File: config.mk
export PLATFORM = asap7
export DESIGN_NAME = irq_priority_sequencer
export DESIGN_NICKNAME = d
export VERILOG_FILES = /design/src/rtl/irq_seq_pkg.sv /design/src/rtl/irq_prio_resolver.sv /design/src/rtl/irq_priority_sequencer.sv
export SDC_FILE = /design/constraint.sdc
export NUM_CORES = 1
export LEC_CHECK = 0
export BUFFER_PORTS_ARGS = -buffer_cell BUFx2_ASAP7_75t_R
export CORE_MARGIN = 0.5
export CORE_UTILIZATION = 60
export CORNER = WC
export DETAILED_ROUTE_END_ITERATION = 10
export GPL_TIMING_DRIVEN = 0
export PLACE_DENSITY = 0.93
export SYNTH_ARGS = -nofsm -noshare
export SYNTH_HDL_FRONTEND = slang
export SYNTH_SLANG_ARGS = --single-unit
File: constraint.sdc
# times in ps, capacitances in fF
create_clock -name clk -period 780 [get_ports clk]
set_input_delay 39 -clock clk [delete_from_list [all_inputs] [get_ports clk]]
set_output_delay 39 -clock clk [all_outputs]
set_load 0.5 [all_outputs]
File: src/rtl/irq_seq_pkg.sv
// rtl/irq_seq_pkg.sv - shared types and constants for the interrupt priority sequencer
package irq_seq_pkg;

    localparam int NUM_CH      = 9;
    localparam int NUM_BUS     = 3;
    localparam int CH_W        = 4;
    localparam int TIMEOUT_CYC = 255;

    localparam logic [1:0] BUS_A = 2'd0;
    localparam logic [1:0] BUS_B = 2'd1;
    localparam logic [1:0] BUS_C = 2'd2;

    typedef enum logic [1:0] {
        IDLE    = 2'd0,
        ARB     = 2'd1,
        GRANT   = 2'd2,
        SERVICE = 2'd3
    } state_t;

endpackage

File: src/rtl/irq_prio_resolver.sv
// rtl/irq_prio_resolver.sv - combinational fixed-priority resolver over three eligible buses
module irq_prio_resolver
    import irq_seq_pkg::*;
#(
    parameter int NUM_CH = irq_seq_pkg::NUM_CH,
    parameter int CH_W   = irq_seq_pkg::CH_W
) (
    input  logic [NUM_CH-1:0] elig_a,
    input  logic [NUM_CH-1:0] elig_b,
    input  logic [NUM_CH-1:0] elig_c,
    output logic              any,
    output logic [1:0]        win_bus,
    output logic [CH_W-1:0]   win_ch
);

    logic [CH_W-1:0] ch_a;
    logic [CH_W-1:0] ch_b;
    logic [CH_W-1:0] ch_c;

    // Scan high to low so the lowest set index is the last one written.
    always_comb begin
        ch_a = '0;
        ch_b = '0;
        ch_c = '0;
        for (int i = NUM_CH - 1; i >= 0; i--) begin
            if (elig_a[i]) ch_a = CH_W'(i);
            if (elig_b[i]) ch_b = CH_W'(i);
            if (elig_c[i]) ch_c = CH_W'(i);
        end
    end

    always_comb begin
        any     = (|elig_a) | (|elig_b) | (|elig_c);
        win_bus = BUS_A;
        win_ch  = '0;
        if (|elig_a) begin
            win_bus = BUS_A;
            win_ch  = ch_a;
        end else if (|elig_b) begin
            win_bus = BUS_B;
            win_ch  = ch_b;
        end else if (|elig_c) begin
            win_bus = BUS_C;
            win_ch  = ch_c;
        end
    end

endmodule

File: src/rtl/irq_priority_sequencer.sv
// rtl/irq_priority_sequencer.sv - pending latches, grant FSM and optional ack timeout (IRQ_SEQ_TIMEOUT_EN)
module irq_priority_sequencer
    import irq_seq_pkg::*;
#(
    parameter int NUM_CH      = irq_seq_pkg::NUM_CH,
    parameter int CH_W        = irq_seq_pkg::CH_W,
    parameter int TIMEOUT_CYC = irq_seq_pkg::TIMEOUT_CYC
) (
    input  logic              clk,
    input  logic              rst,
    input  logic [NUM_CH-1:0] req_a,
    input  logic [NUM_CH-1:0] req_b,
    input  logic [NUM_CH-1:0] req_c,
    input  logic [NUM_CH-1:0] ch_en,
    output logic              grant_valid,
    output logic [1:0]        grant_bus,
    output logic [CH_W-1:0]   grant_ch,
    input  logic              grant_ack,
    input  logic              eoi,
    output logic              busy,
    output logic              timeout_err
);

    state_t            state;
    state_t            next_state;
    logic [NUM_CH-1:0] pend_a;
    logic [NUM_CH-1:0] pend_b;
    logic [NUM_CH-1:0] pend_c;
    logic [NUM_CH-1:0] clr_a;
    logic [NUM_CH-1:0] clr_b;
    logic [NUM_CH-1:0] clr_c;
    logic [NUM_CH-1:0] ch_sel;
    logic              any_elig;
    logic [1:0]        win_bus;
    logic [CH_W-1:0]   win_ch;
    logic              ld_grant;
    logic              take_ack;
    logic              to_hit;

    irq_prio_resolver #(
        .NUM_CH (NUM_CH),
        .CH_W   (CH_W)
    ) u_resolver (
        .elig_a  (pend_a & ch_en),
        .elig_b  (pend_b & ch_en),
        .elig_c  (pend_c & ch_en),
        .any     (any_elig),
        .win_bus (win_bus),
        .win_ch  (win_ch)
    );

    assign grant_valid = (state == GRANT);
    assign busy        = (state != IDLE);
    assign ch_sel      = NUM_CH'(1) << grant_ch;

    always_comb begin
        next_state = state;
        ld_grant   = 1'b0;
        take_ack   = 1'b0;
        case (state)
            IDLE: begin
                if (any_elig) next_state = ARB;
            end
            ARB: begin
                if (any_elig) begin
                    ld_grant   = 1'b1;
                    next_state = GRANT;
                end else begin
                    next_state = IDLE;
                end
            end
            GRANT: begin
                if (grant_ack) begin
                    take_ack   = 1'b1;
                    next_state = SERVICE;
                end else if (to_hit) begin
                    next_state = IDLE;
                end
            end
            SERVICE: begin
                if (eoi) next_state = IDLE;
            end
            default: next_state = IDLE;
        endcase
    end

    always_comb begin
        clr_a = '0;
        clr_b = '0;
        clr_c = '0;
        if (take_ack) begin
            case (grant_bus)
                BUS_A:   clr_a = ch_sel;
                BUS_B:   clr_b = ch_sel;
                BUS_C:   clr_c = ch_sel;
                default: ;
            endcase
        end
    end

    // A request arriving on the ack cycle re-sets the bit being cleared.
    always_ff @(posedge clk) begin
        if (rst) begin
            state     <= IDLE;
            pend_a    <= '0;
            pend_b    <= '0;
            pend_c    <= '0;
            grant_bus <= BUS_A;
            grant_ch  <= '0;
        end else begin
            state  <= next_state;
            pend_a <= (pend_a & ~clr_a) | req_a;
            pend_b <= (pend_b & ~clr_b) | req_b;
            pend_c <= (pend_c & ~clr_c) | req_c;
            if (ld_grant) begin
                grant_bus <= win_bus;
                grant_ch  <= win_ch;
            end
        end
    end

`ifdef IRQ_SEQ_TIMEOUT_EN
    localparam logic [7:0] TIMEOUT_LIM = 8'(TIMEOUT_CYC);

    logic [7:0] to_cnt;
    logic       to_err_q;

    assign to_hit      = (state == GRANT) && !grant_ack && (to_cnt == TIMEOUT_LIM - 8'd1);
    assign timeout_err = to_err_q;

    // Counter idles at zero outside GRANT, so every GRANT entry starts fresh.
    always_ff @(posedge clk) begin
        if (rst) begin
            to_cnt   <= 8'd0;
            to_err_q <= 1'b0;
        end else begin
            to_err_q <= to_hit;
            if (state == GRANT) to_cnt <= to_cnt + 8'd1;
            else                to_cnt <= 8'd0;
        end
    end
`else
    logic [7:0] unused_timeout_cfg;

    assign unused_timeout_cfg = 8'(TIMEOUT_CYC);
    assign to_hit             = 1'b0;
    assign timeout_err        = 1'b0;
`endif

endmodule
# Yosys cells after proc, flatten, opt, wreduce, memory -nomap -nowiden
# Cells that the tools add are included.
classes:
  eq_ne: 8
  shift: 1
  muxes: 48
  bitwise: 14
  n_reduce_logical: 7
ops:
  columns: ["op", "count"]
  rows:
  - ["$mux 4", 30]
  - ["$and 9x9->9", 6]
  - ["$mux 9", 6]
  - ["$not 9->9", 3]
  - ["$or 9x9->9", 3]
  - ["$reduce_or 9->1", 3]
  - ["$mux 2", 7]
  - ["$shl 1x4->9 const A", 1]
  - ["$pmux 2 s4", 1]
  - ["$eq 2x2->1 const B", 3]
  - ["$eq 2x1->1 const B", 2]
  - ["$logic_not 2->1", 2]
  - ["$mux 1", 4]
  - ["$ne 2x2->1 const B", 2]
  - ["$reduce_and 3->1", 1]
  - ["$ne 2x1->1 const B", 1]
  - ["$or 1x1->1", 2]
  - ["$reduce_bool 2->1", 1]
totals:
  ff_bits: 35
  output_inout_bits: 9

# Longest topological paths before layout
# Gate-level depths: netlist of the first run.
logic_depth:
  word_depth: 13
  depth_mapped: 8
  depth_no_buf: 6

# Cells and area by module
# From an unflattened synthesis of the first run, not the netlist that was laid out.
unflattened:
  cells_unflattened: 290
  area_unflattened_um2: 32.790
by_module_without_submodules:
  columns: ["module", "n_inst", "cells_per_inst", "area_per_inst_um2", "seq_area_each_um2"]
  rows:
  - ["irq_priority_sequencer", 1, 226, 27.338, 10.206]
  - ["irq_prio_resolver", 1, 64, 5.453, 0.000]

# Least setup slack after synthesis of the first run
# No wires, ideal clock.
synth_timing:
  path_type: "flip-flop to flip-flop"
  from: "reg pend_a[2]"
  to: "reg grant_ch[0]"
  setup_ps: 26.8
  arrival_ps: 371.1
  slack_ps: 382.0
  path_stages_with_launch: 8
  n_path_buf: 1
  synth_period_minus_slack_ps: 398.0
  path_cell_list: "DFFHQNx1 -> INVx1 -> AOI22x1 -> AND5x2 -> AO31x2 -> OR3x1 -> OA211x2 -> BUFx6f"
synth_between:
  elab_chain_cells: 6
  elab_cells_between_ends: 10
synth_rtl:
  columns: ["item", "line_no", "source"]
  rows:
  - ["start, declared", "irq_priority_sequencer.sv:26", "logic [NUM_CH-1:0] pend_a;"]
  - ["start signal, assigned", "irq_priority_sequencer.sv:112", "pend_a <= (pend_a & ~clr_a) | req_a;"]
  - ["$and 9x9->9 (*)", "irq_priority_sequencer.sv:44", ".elig_a (pend_a & ch_en),"]
  - ["$reduce_or 9->1", "irq_prio_resolver.sv:33, irq_prio_resolver.sv:36", null]
  - ["$or 1x1->1 (2 in a row)", "irq_prio_resolver.sv:33", "any = (|elig_a) | (|elig_b) | (|elig_c);"]
  - ["$mux 1", "irq_priority_sequencer.sv:65", "if (any_elig) begin"]
  - ["$mux 1", "irq_priority_sequencer.sv:60", "case (state)"]
  - ["end signal, assigned", "irq_priority_sequencer.sv:117", "grant_ch <= win_ch;"]
  - ["end, declared", "irq_priority_sequencer.sv:17", "output logic [CH_W-1:0] grant_ch,"]
# Every way passes the cells marked *; elsewhere a longest branch is shown, timed or not.
# A chain may end at the register's enable or synchronous reset.

# Worst setup path after layout of the first run
# Ends and elaborated chain as after synthesis.

==> results of run 1 <==
-- placed cells by master, fill, tap and decap left out, types with 8 or more instances in the layout --
cell type,count
AOI22x1,11
BUFx2,90
INVx1,39
OA21x2,30
OA211x2,13
AOI21x1,29
AO22x1,9
AND2x2,10
AND3x1,12
AO21x1,8
NAND2x1,10
DFFHQNx1,35
-- cells in the mapped netlist, types with 2 or more instances --
master    number
OA22x2         3
AND4x2         4
AND4x1         5
OA222x2        2
AOI21x1       29
BUFx2         10
OA21x2        30
BUFx6f         4
AND3x1        12
AOI22x1       11
DFFHQNx1      35
AO32x1         2
OA211x2       13
OAI21x1        3
OR3x1          4
AO21x1         8
AO22x1         9
INVx1         39
AND2x2        10
AND5x1         2
NAND2x1       10
AND5x2         2
BUFx3          2
NOR2x1         2
-- critical path: stages, from the launching register on --
cell,delay [ps]
DFFHQNx1,104
INVx1,26
AOI22x1,44
AND5x2,85
AO31x2,67
OR3x1,33
OA211x2,38
BUFx6f,23
-- power groups by stage --
stage / registers (mW) / clock network [mW] / logic, mW
after detailed placement: 0.0498 / 0 / 0.0320
after CTS: 0.0481 / 0.0250 / 0.0342
after floorplan: 0.0493 / 0 / 0.0253
final: 0.0483 / 0.0250 / 0.0348
after global routing: 0.0485 / 0.0259 / 0.0362
after global placement: 0.0496 / 0 / 0.0316
-- layout make-up --
cell class / instances / area [um2] / area share (%)
timing repair buffer: 73 / 5.32 / 13.5
multi-input combinational: 164 / 18.4 / 46.5
tie: 1 / 0.0437 / 0.111
buffer: 17 / 1.60 / 4.05
inverter: 40 / 1.76 / 4.46
tap: 52 / 1.52 / 3.83
sequential: 35 / 10.2 / 25.8
clock buffer: 8 / 0.714 / 1.81
-- logic make-up after synthesis --
logic type             after synthesis
AND/OR/NAND/NOR                     53
buffers and inverters               57
AO/OA/AOI/OAI                      111
flip-flops                          35
other                                1
-- metal layers --
layer / up-vias / GRT usage [%] / share of wire, %
M1: 1080 / - / -
M2: 1459 / 29.2 / 33
M3: 228 / 31.1 / 53
M4: 33 / 3.49 / 11
M5: 0 / 2.69 / 2.2
M6: 0 / 0 / 0
M7: - / 0 / 0
-- per-stage QoR --
step | utilization [%] | std cells
floorplan | - | 257
global placement | 72.2 | 352
detailed placement | 72.2 | 352
CTS | 77.9 | 390
global route | 77.9 | 390
finish | 77.9 | 390
-- final timing paths --
path,startpoint,end,slack (ps),cells after the start
max,pend_a[2],grant_ch[0],337,7
min,req_b[6],pend_b[6],14,3
max reg2reg,pend_a[2],grant_ch[0],337,7
min reg2reg,pend_b[8],pend_b[8],109,2
-- state kept, by name (all words and copies together), names as in the netlist --
name / count
pend_c: 9
grant_bus: 2
grant_ch: 4
pend_a: 9
state: 2
pend_b: 9
-- timing repair --
action	4_1_cts	5_1_grt
endpoints found under the hold margin	29	0
hold buffers	30	0
setup endpoints to repair	0	0
==> qor.yml, run 1 <==
hpwl_um: 516
clk_pin_slew_worst_paths_ps: 52
clock_latency_ps: 79
grt_pass1_vias: 2633
min_period_over_period_pct: 56.8
finalPower_uw: 108
cts-resized-gates: 0
cts_buffers: 5
synthAdderAreaFrac_pct: 0
netlist_instances: 257
h-tree-depth: 2
grtUsageTotal_pct: 13.9
pwr-share-clk_pct: 23.2
drt_pre_antenna_iters: 4
pre_cts_ws_ps: 354
synth-xor-area-share_pct: 0
timing.final.ws_setup_ps: 337
grt_pass1_wl_mm: 1.18
cts_tree: "done"
drt_iter0_drc: 69
synth_compound_area_share_pct: 40.8
syn_to_final_growth_pct: 23.6
m4_length_um: 80
cts_buffer_depth: 2
critPathCaptureType: "flop"
grt_overflow_total: 0
hold_slack_ps: 14.3
max-cap-violations: 0
status: "complete, no violations"
power_frac_seq_pct: 44.7
dpl_cell_area_um2: 36.7
fp.dieW_um: 8.30
gp_congestion: 0.529
combPwrFrac_pct: 32.2
max-slew-margin-rel_pct: 63.6
clockRootBuffer: "BUFx2"
synth_seq_area_share_pct: 31.9
fin_area_um2: 39.6
rows: 26
fillers: 230
final_antenna_net_count: 0
synth_top_flop_cell: "DFFHQNx1"
rsz0062_at_grt: "no"
initial_core_util_pct: 63.0
port_buffers: 43
core-area_um2: 50.8
setup_viol: 0
synth-seq-cells: 35
viasPerCell: 7.18
ir_worst_vdd_uv: 869
synth_top_area_cell: "DFFHQNx1"
n_antenna_cell: 0
die_h_um: 8.30
grt_max_degree: 11
p_sw_uw: 33.5
cp_max_fo: 9
syn_avg_cell_area_um2: 0.125
period_minus_slack_ps: 443
totalWireLength_um: 725
synth-simple-area-share_pct: 16.7
ys_async_sr_fraction_pct: 0
finalMaxSlewViolations: 0
syn_area_um2: 32.0
p_sw_share_pct: 30.9
cts_setup_buffers: 0
synth_comb_area_leader: "compound AO/OA/AOI/OAI gates"
tightest_slew_ps: 117
vias: 2800
fin_nets: 377
drc: 0
wl_m3_um: 385
fin_skew_ps: 7.50
setup_tns_ps: 0
m2Wirelength_um: 242
fmax_ghz: 2.26
cp_data_arrival_time_ps: 504
io_pins: 49
syn_nets: 297
path_class: "reg -> reg"
fp.dieArea_um2: 68.9
critPathLaunchType: "flop"
cts.sink_count: 35
ys_warn_count: 1
intPower_uw: 74.2
drive_above_1_share_pct: 48.5
min_path_type: "in -> reg"
p_leak_nw: 446
power_density_nw_per_um2: 2730
yosysUniqueCellTypes: 30
synth_top_area_share_pct: 31.9
wire_per_inst_um: 1.86
finalHoldViolCount: 0
synth.top_cells.by_area: "DFFHQNx1 (32%), AOI21x1 (11%), OA21x2 (9.6%), INVx1 (5.3%), AOI22x1 (5.0%)"
crit_required_ps: 841
Note: power is estimated with default switching activity, not from simulation.
==> run 2, diff against run 1 <==
--- a/config.mk
+++ b/config.mk
@@ -5,13 +5,14 @@
 export SDC_FILE = /design/constraint.sdc
 export NUM_CORES = 1
 export LEC_CHECK = 0
+export ABC_AREA = 1
 export BUFFER_PORTS_ARGS = -buffer_cell BUFx2_ASAP7_75t_R
 export CORE_MARGIN = 0.5
-export CORE_UTILIZATION = 60
+export CORE_UTILIZATION = 56
 export CORNER = WC
 export DETAILED_ROUTE_END_ITERATION = 10
 export GPL_TIMING_DRIVEN = 0
-export PLACE_DENSITY = 0.93
+export PLACE_DENSITY = 0.88
 export SYNTH_ARGS = -nofsm -noshare
 export SYNTH_HDL_FRONTEND = slang
 export SYNTH_SLANG_ARGS = --single-unit
==> constraint.sdc (replaced) <==
# times in ps, capacitances in fF
create_clock -name clk -period 430 [get_ports clk]
set_input_delay 21.5 -clock clk [delete_from_list [all_inputs] [get_ports clk]]
set_output_delay 21.5 -clock clk [all_outputs]
set_load 0.5 [all_outputs]
==> run 2 against run 1 <==
  * Die area is 8.7% higher
  * Utilization down 2.6 points
  * Highest routed layer unchanged
  * Synthesized area up 2.6%
==> qor.yml, run 2 <==
status: "complete, no violations"  # unchanged
dp_cells: 369  # was 352
combPwrFrac_pct: 34.7  # was 32.2%
finalMaxSlewViolations: 0  # unchanged
cts_tree: "done"  # unchanged
p_sw_uw: 69.3  # was 33.5 uW
final_common_cell: "BUFx2"  # unchanged
path_class: "reg -> reg"  # unchanged
core-area_um2: 57.6  # was 50.8 um2
critPathLaunchType: "flop"  # unchanged
worstPathCellList: "INVx1 -> NAND2x1 -> NAND2x1 -> NOR2x2 -> NAND3x2 -> INVx3 -> NAND2x1 -> OAI21x1 -> BUFx2 -> AOI21x1"  # was INVx1 -> AOI22x1 -> AND5x2 -> AO31x2 -> OR3x1 -> OA211x2 -> BUFx6f
die_h_um: 8.66  # was 8.30 um
h-tree-depth: 2  # unchanged
pwr-share-clk_pct: 21.6  # was 23.2%
initial_core_util_pct: 57.0  # was 63.0%
reg_top3: "pend_a (9), pend_b (9), pend_c (9)"  # unchanged
ir_worst_vdd_uv: 1460  # was 869 uV
grt_pass1_wl_mm: 1.05  # was 1.18 mm
syn_to_final_growth_pct: 32.0  # was 23.6%
n_antenna_cell: 0  # unchanged
grt_pass1_vias: 2533  # was 2633
max-cap-violations: 0  # unchanged
synth.top_cells.by_area: "DFFHQNx1 (31%), AOI21x1 (15%), OA21x2 (9.3%), NOR2x2 (6.2%), NAND2x1 (5.3%)"  # was DFFHQNx1 (32%), AOI21x1 (11%), OA21x2 (9.6%), INVx1 (5.3%), AOI22x1 (5.0%)
cp_data_arrival_time_ps: 474  # was 504 ps
worstHoldStart: "rst"  # was req_b[6]
crit_family: "simple AND/OR/NAND/NOR gates"  # was compound AO/OA/AOI/OAI gates
grt_overflow_total: 0  # unchanged
tightest_slew_ps: 107  # was 117 ps
clockRootBuffer: "BUFx2"  # unchanged
rr_startpoint: "pend_c[6]"  # was pend_a[2]
p_leak_nw: 476  # was 446 nW
wire_per_inst_um: 1.47  # was 1.86 um
drive_above_1_share_pct: 50.5  # was 48.5%
p_sw_share_pct: 33.6  # was 30.9%
synth_top_area_share_pct: 31.1  # was 31.9%
viasPerCell: 6.08  # was 7.18
synth-seq-cells: 35  # unchanged
ys_async_sr_fraction_pct: 0  # unchanged
grt_max_degree: 11  # unchanged
syn_area_um2: 32.8  # was 32.0 um2
synth_top_area_cell: "DFFHQNx1"  # unchanged
syn_avg_cell_area_um2: 0.123  # was 0.125 um2
final_antenna_net_count: 0  # unchanged
rows: 28  # was 26
port_buffers: 46  # was 43
finalPower_uw: 206  # was 108 uW
fin_skew_ps: 9.96  # was 7.50 ps
finalHoldViolCount: 0  # unchanged
setup_viol: 0  # unchanged
cts_buffers: 5  # unchanged
min_period_over_period_pct: 97.6  # was 56.8%
drt_pre_antenna_iters: 4  # unchanged
mostFrequentLayoutCells: "BUFx2 (123), AOI21x1 (42), DFFHQNx1 (35)"  # was BUFx2 (90), INVx1 (39), DFFHQNx1 (35)
min_path_type: "in -> reg"  # unchanged
setup_tns_ps: 0  # unchanged
critPathCaptureType: "flop"  # unchanged
ys_warn_count: 1  # unchanged
fp.dieArea_um2: 74.9  # was 68.9 um2
cp_common_cell: "NAND2x1"
period_minus_slack_ps: 420  # was 443 ps
cp_max_fo: 6  # was 9
cts_buffer_depth: 2  # unchanged
final_util_pct: 75.3  # was 77.9%
netlist_instances: 267  # was 257
drc: 0  # unchanged
fin_cells: 442  # was 390
grtUsageTotal_pct: 11.1  # was 13.9%
fmax_ghz: 2.38  # was 2.26 GHz
totalWireLength_um: 651  # was 725 um
drt_iter0_drc: 7  # was 69
rsz0062_at_grt: "no"  # unchanged
worst-path-buf-inv: 3  # was 2
cts.sink_count: 35  # unchanged
clk_pin_slew_worst_paths_ps: 53  # was 52 ps
fp.dieW_um: 8.66  # was 8.30 um
crit_path_start: "pend_c[6]"  # was pend_a[2]
clock_latency_ps: 80  # was 79 ps
power_density_nw_per_um2: 4760  # was 2730 nW/um2
cpPeakStageDelay_ps: 105  # was 104 ps
io_pins: 49  # unchanged
hpwl_um: 494  # was 516 um
yosysUniqueCellTypes: 24  # was 30
max-slew-margin-rel_pct: 66.7  # was 63.6%
synth_top_flop_cell: "DFFHQNx1"  # unchanged
syn_nets: 307  # was 297
fin_nets: 426  # was 377
yosys-top-cells-count: "AOI21x1 (42), DFFHQNx1 (35), INVx1 (33)"  # was INVx1 (39), DFFHQNx1 (35), OA21x2 (30)
power_frac_seq_pct: 43.7  # was 44.7%
intPower_uw: 136  # was 74.2 uW
cpMaxStageDelayCell: "DFFHQNx1"  # unchanged
vias: 2688  # was 2800
synthMostInstantiatedCell: "AOI21x1"  # was INVx1
cts-resized-gates: 0  # unchanged
crit_required_ps: 484  # was 841 ps
gp_congestion: 0.519  # was 0.529
synth_seq_area_share_pct: 31.1  # was 31.9%
[run 2: final cells by class]
class | count | area (um2)
multi-input combinational | 179 | 19.8
fill | 296 | 14.2
sequential | 35 | 10.2
timing repair buffer | 112 | 8.18
inverter | 44 | 2.16
tap | 56 | 1.63
clock buffer | 7 | 0.685
buffer | 8 | 0.598
tie | 1 | 0.0437
[run 2: tightest hold or removal path: stages]
cell and delay, ps:
BUFx2 19, BUFx2 31, AOI21x1 13, AND2x2 28
[run 2: cells by family after synthesis]
logic type | after synthesis | synth area share [%]
AO/OA/AOI/OAI | 99 | 34.1
flip-flops | 35 | 31.1
other | 1 | 0.133
AND/OR/NAND/NOR | 80 | 26.3
buffers and inverters | 52 | 8.39
[run 2: per-stage QoR]
step | hold slack [ps] | instance area (um2) | setup WS, ps
floorplan | 38.8 | 32.8 | 42.5
finish | 7.49 | 43.3 | 10.2
CTS | 0.129 | 42.4 | 2.78
global route | 0.691 | 43.3 | 1.26
global placement | 61.9 | 37.8 | 20.8
detailed placement | 62.7 | 37.8 | 15.1
[run 2: power by group through the flow]
stage                     logic, mW  registers (mW)  clock network, mW
after global placement       0.0616          0.0929                  0
after detailed placement     0.0624          0.0931                  0
after CTS                    0.0689          0.0902             0.0446
after global routing         0.0751          0.0906             0.0475
after floorplan              0.0498          0.0921                  0
final                        0.0716          0.0901             0.0445
[run 2: worst paths after layout]
check	slack [ps]	cells past startpoint	end
worst max-delay path	10	10	state[1]
worst min register to register	90	1	grant_bus[0]
worst min-delay path	7	4	grant_bus[1]
worst max register to register	10	10	state[1]
[run 2: timing repair]
item	in CTS	in global routing
endpoints found under the setup margin	0	2
setup buffers	0	7
hold endpoints to repair	34	5
hold buffers	54	5
[run 2: per-layer routing]
metal	vias up	wire (um)	track usage, %
M1	1109	-	-
M2	1396	238	23.9
M3	146	343	24.1
M4	37	54	2.73
M5	0	15	2.57
M6	0	0	0
M7	-	0	0
==> run 3, diff against run 2 <==
--- a/config.mk
+++ b/config.mk
@@ -6,13 +6,15 @@
 export NUM_CORES = 1
 export LEC_CHECK = 0
 export ABC_AREA = 1
-export BUFFER_PORTS_ARGS = -buffer_cell BUFx2_ASAP7_75t_R
+export BUFFER_PORTS_ARGS = -buffer_cell BUFx4_ASAP7_75t_R
 export CORE_MARGIN = 0.5
 export CORE_UTILIZATION = 56
 export CORNER = WC
 export DETAILED_ROUTE_END_ITERATION = 10
 export GPL_TIMING_DRIVEN = 0
 export PLACE_DENSITY = 0.88
+export RECOVER_POWER = 25
+export SKIP_CTS_REPAIR_TIMING = 1
 export SYNTH_ARGS = -nofsm -noshare
 export SYNTH_HDL_FRONTEND = slang
 export SYNTH_SLANG_ARGS = --single-unit
==> run 3 against run 2 <==
  * Fmax up 0.40%
  * Sequential share of layout area shrank 0.17 points
  * Total power grew 9.5%
  * Worst hold slack worse by 3.9 ps
  * Register-to-register slack gained 2 ps
  * Via count down 3.6%
  * Die area unchanged
  * Global-route usage shrank 0.20 points
==> qor.yml, run 3 (synthesis results as in run 2) <==
status: "complete, no violations"  # unchanged
cts_buffers: 5  # unchanged
clockRootBuffer: "BUFx2"  # unchanged
holdPathStages: 4  # unchanged
cpPeakStageDelay_ps: 108  # was 105 ps
cp.depth: 8  # was 10
grt_overflow_total: 0  # unchanged
viasPerCell: 6.11  # was 6.08
final_common_cell: "BUFx2"  # unchanged
io_pins: 49  # unchanged
die_h_um: 8.66  # unchanged
fmax_ghz: 2.39  # was 2.38 GHz
setup_tns_ps: 0  # unchanged
worstPathCellList: "NOR2x2 -> NOR2x2 -> NAND2x2 -> NOR3x1 -> NAND2x1 -> OAI21x1 -> NOR2x1 -> AOI21x1"  # was INVx1 -> NAND2x1 -> NAND2x1 -> NOR2x2 -> NAND3x2 -> INVx3 -> NAND2x1 -> OAI21x1 -> BUFx2 -> AOI21x1
fin_skew_ps: 9.97  # was 9.96 ps
h-tree-depth: 2  # unchanged
reg_top3: "pend_a (9), pend_b (9), pend_c (9)"  # unchanged
p_leak_nw: 504  # was 476 nW
finalHoldViolCount: 0  # unchanged
max-cap-violations: 0  # unchanged
setup_viol: 0  # unchanged
vias: 2590  # was 2688
worst-path-buf-inv: 0  # was 3
tightest_slew_ps: 110  # was 107 ps
drt_iter0_drc: 35  # was 7
cpMaxStageDelayCell: "DFFHQNx1"  # unchanged
min_period_over_period_pct: 97.3  # was 97.6%
cp_max_fo: 6  # unchanged
gp_congestion: 0.517  # was 0.519
totalWireLength_um: 657  # was 651 um
grt_pass1_wl_mm: 1.02  # was 1.05 mm
initial_core_util_pct: 57.0  # unchanged
drc: 0  # unchanged
regArea_um2: 10.2  # unchanged
clk_pin_slew_worst_paths_ps: 56  # was 53 ps
power_density_nw_per_um2: 5180  # was 4760 nW/um2
mostFrequentLayoutCells: "BUFx2 (60), BUFx4 (46), AOI21x1 (42)"  # was BUFx2 (123), AOI21x1 (42), DFFHQNx1 (35)
path_class: "reg -> reg"  # unchanged
final_antenna_net_count: 0  # unchanged
cp_common_cell: "NOR2x2"  # was NAND2x1
fin_cells: 424  # was 442
grtUsageTotal_pct: 10.9  # was 11.1%
max-slew-margin-rel_pct: 65.8  # was 66.7%
clock_latency_ps: 80  # about the same
cts_buffer_depth: 2  # unchanged
hpwl_um: 503  # was 494 um
cts_tree: "done"  # unchanged
period_minus_slack_ps: 418  # was 420 ps
ir_worst_vdd_uv: 1390  # was 1460 uV
min_path_type: "in -> reg"  # unchanged
wire_per_inst_um: 1.55  # was 1.47 um
drt_pre_antenna_iters: 2  # was 4
core-area_um2: 57.6  # unchanged
fp.dieArea_um2: 74.9  # unchanged
drive_above_1_share_pct: 47.6  # was 50.5%
r2r_cells: 8  # was 10
grt_pass1_vias: 2383  # was 2533
grt_max_degree: 12  # was 11
cts.sink_count: 35  # unchanged
crit_required_ps: 488  # was 484 ps
crit_family: "simple AND/OR/NAND/NOR gates"  # unchanged
multi_input_area_um2: 19.8  # unchanged
dp_cells: 369  # unchanged
port_buffers: 46  # unchanged
syn_to_final_growth_pct: 32.9  # was 32.0%
fin_nets: 407  # was 426
fillers: 296  # unchanged
rows: 28  # unchanged
n_antenna_cell: 0  # unchanged
critPathCaptureType: "flop"  # unchanged
critPathLaunchType: "flop"  # unchanged
finalMaxSlewViolations: 0  # unchanged
fp.dieW_um: 8.66  # unchanged
cp_data_arrival_time_ps: 476  # was 474 ps
[run 3: path summary, 6_finish.rpt]
path | start | endpoint | slack [ps]
min reg2reg | grant_bus[0] | grant_bus[0] | 92
max | pend_b[5] | grant_ch[0] | 12
min | rst | grant_bus[0] | 4
max reg2reg | pend_b[5] | grant_ch[0] | 12
[run 3: final cells by class]
type	count	share of cell area, %
Timing Repair Buffer	93	18.6
Clock buffer	8	2.47
Buffer	8	1.37
Sequential cell	35	23.4
Inverter	44	4.88
Multi-Input combinational cell	179	45.4
Tie cell	1	0.100
Tap cell	56	3.74
[run 3: metrics by stage]
stage | power (mW) | setup slack, ps | area (um2) | utilization, % | hold slack, ps
final | 0.226 | 11.8 | 43.6 | 75.8 | 3.59
after global routing | 0.232 | -0.0650 | 43.6 | 75.8 | 0.301
after CTS | 0.220 | 9.22 | 40.2 | 69.9 | -31.6
after detailed placement | 0.160 | 18.8 | 39.2 | 68.0 | 63.0
after global placement | 0.159 | 20.1 | 39.2 | 68.0 | 62.2
after floorplan | 0.142 | 42.5 | 32.8 | - | 38.8
[run 3: power breakdown]
group / total [mW] / switching, mW / internal (mW)
Sequential: 0.0900 / 0.00764 / 0.0822
Clock: 0.0627 / 0.0258 / 0.0369
Combinational: 0.0732 / 0.0368 / 0.0360
[run 3: per-layer routing]
layer | vias to the layer above | wire (um) | GRT usage [%]
M6 | 0 | 0 | 0
M7 | - | 0 | 0
M2 | 1358 | 243 | 24.9
M4 | 35 | 53 | 2.62
M5 | 0 | 23 | 3.54
M3 | 125 | 336 | 21.7
M1 | 1072 | - | -
[run 3: worst min-delay path: cells and delay by family]
kind | cells | cell delay (ps)
compound gates | 2 | 37
buf+inv | 2 | 49
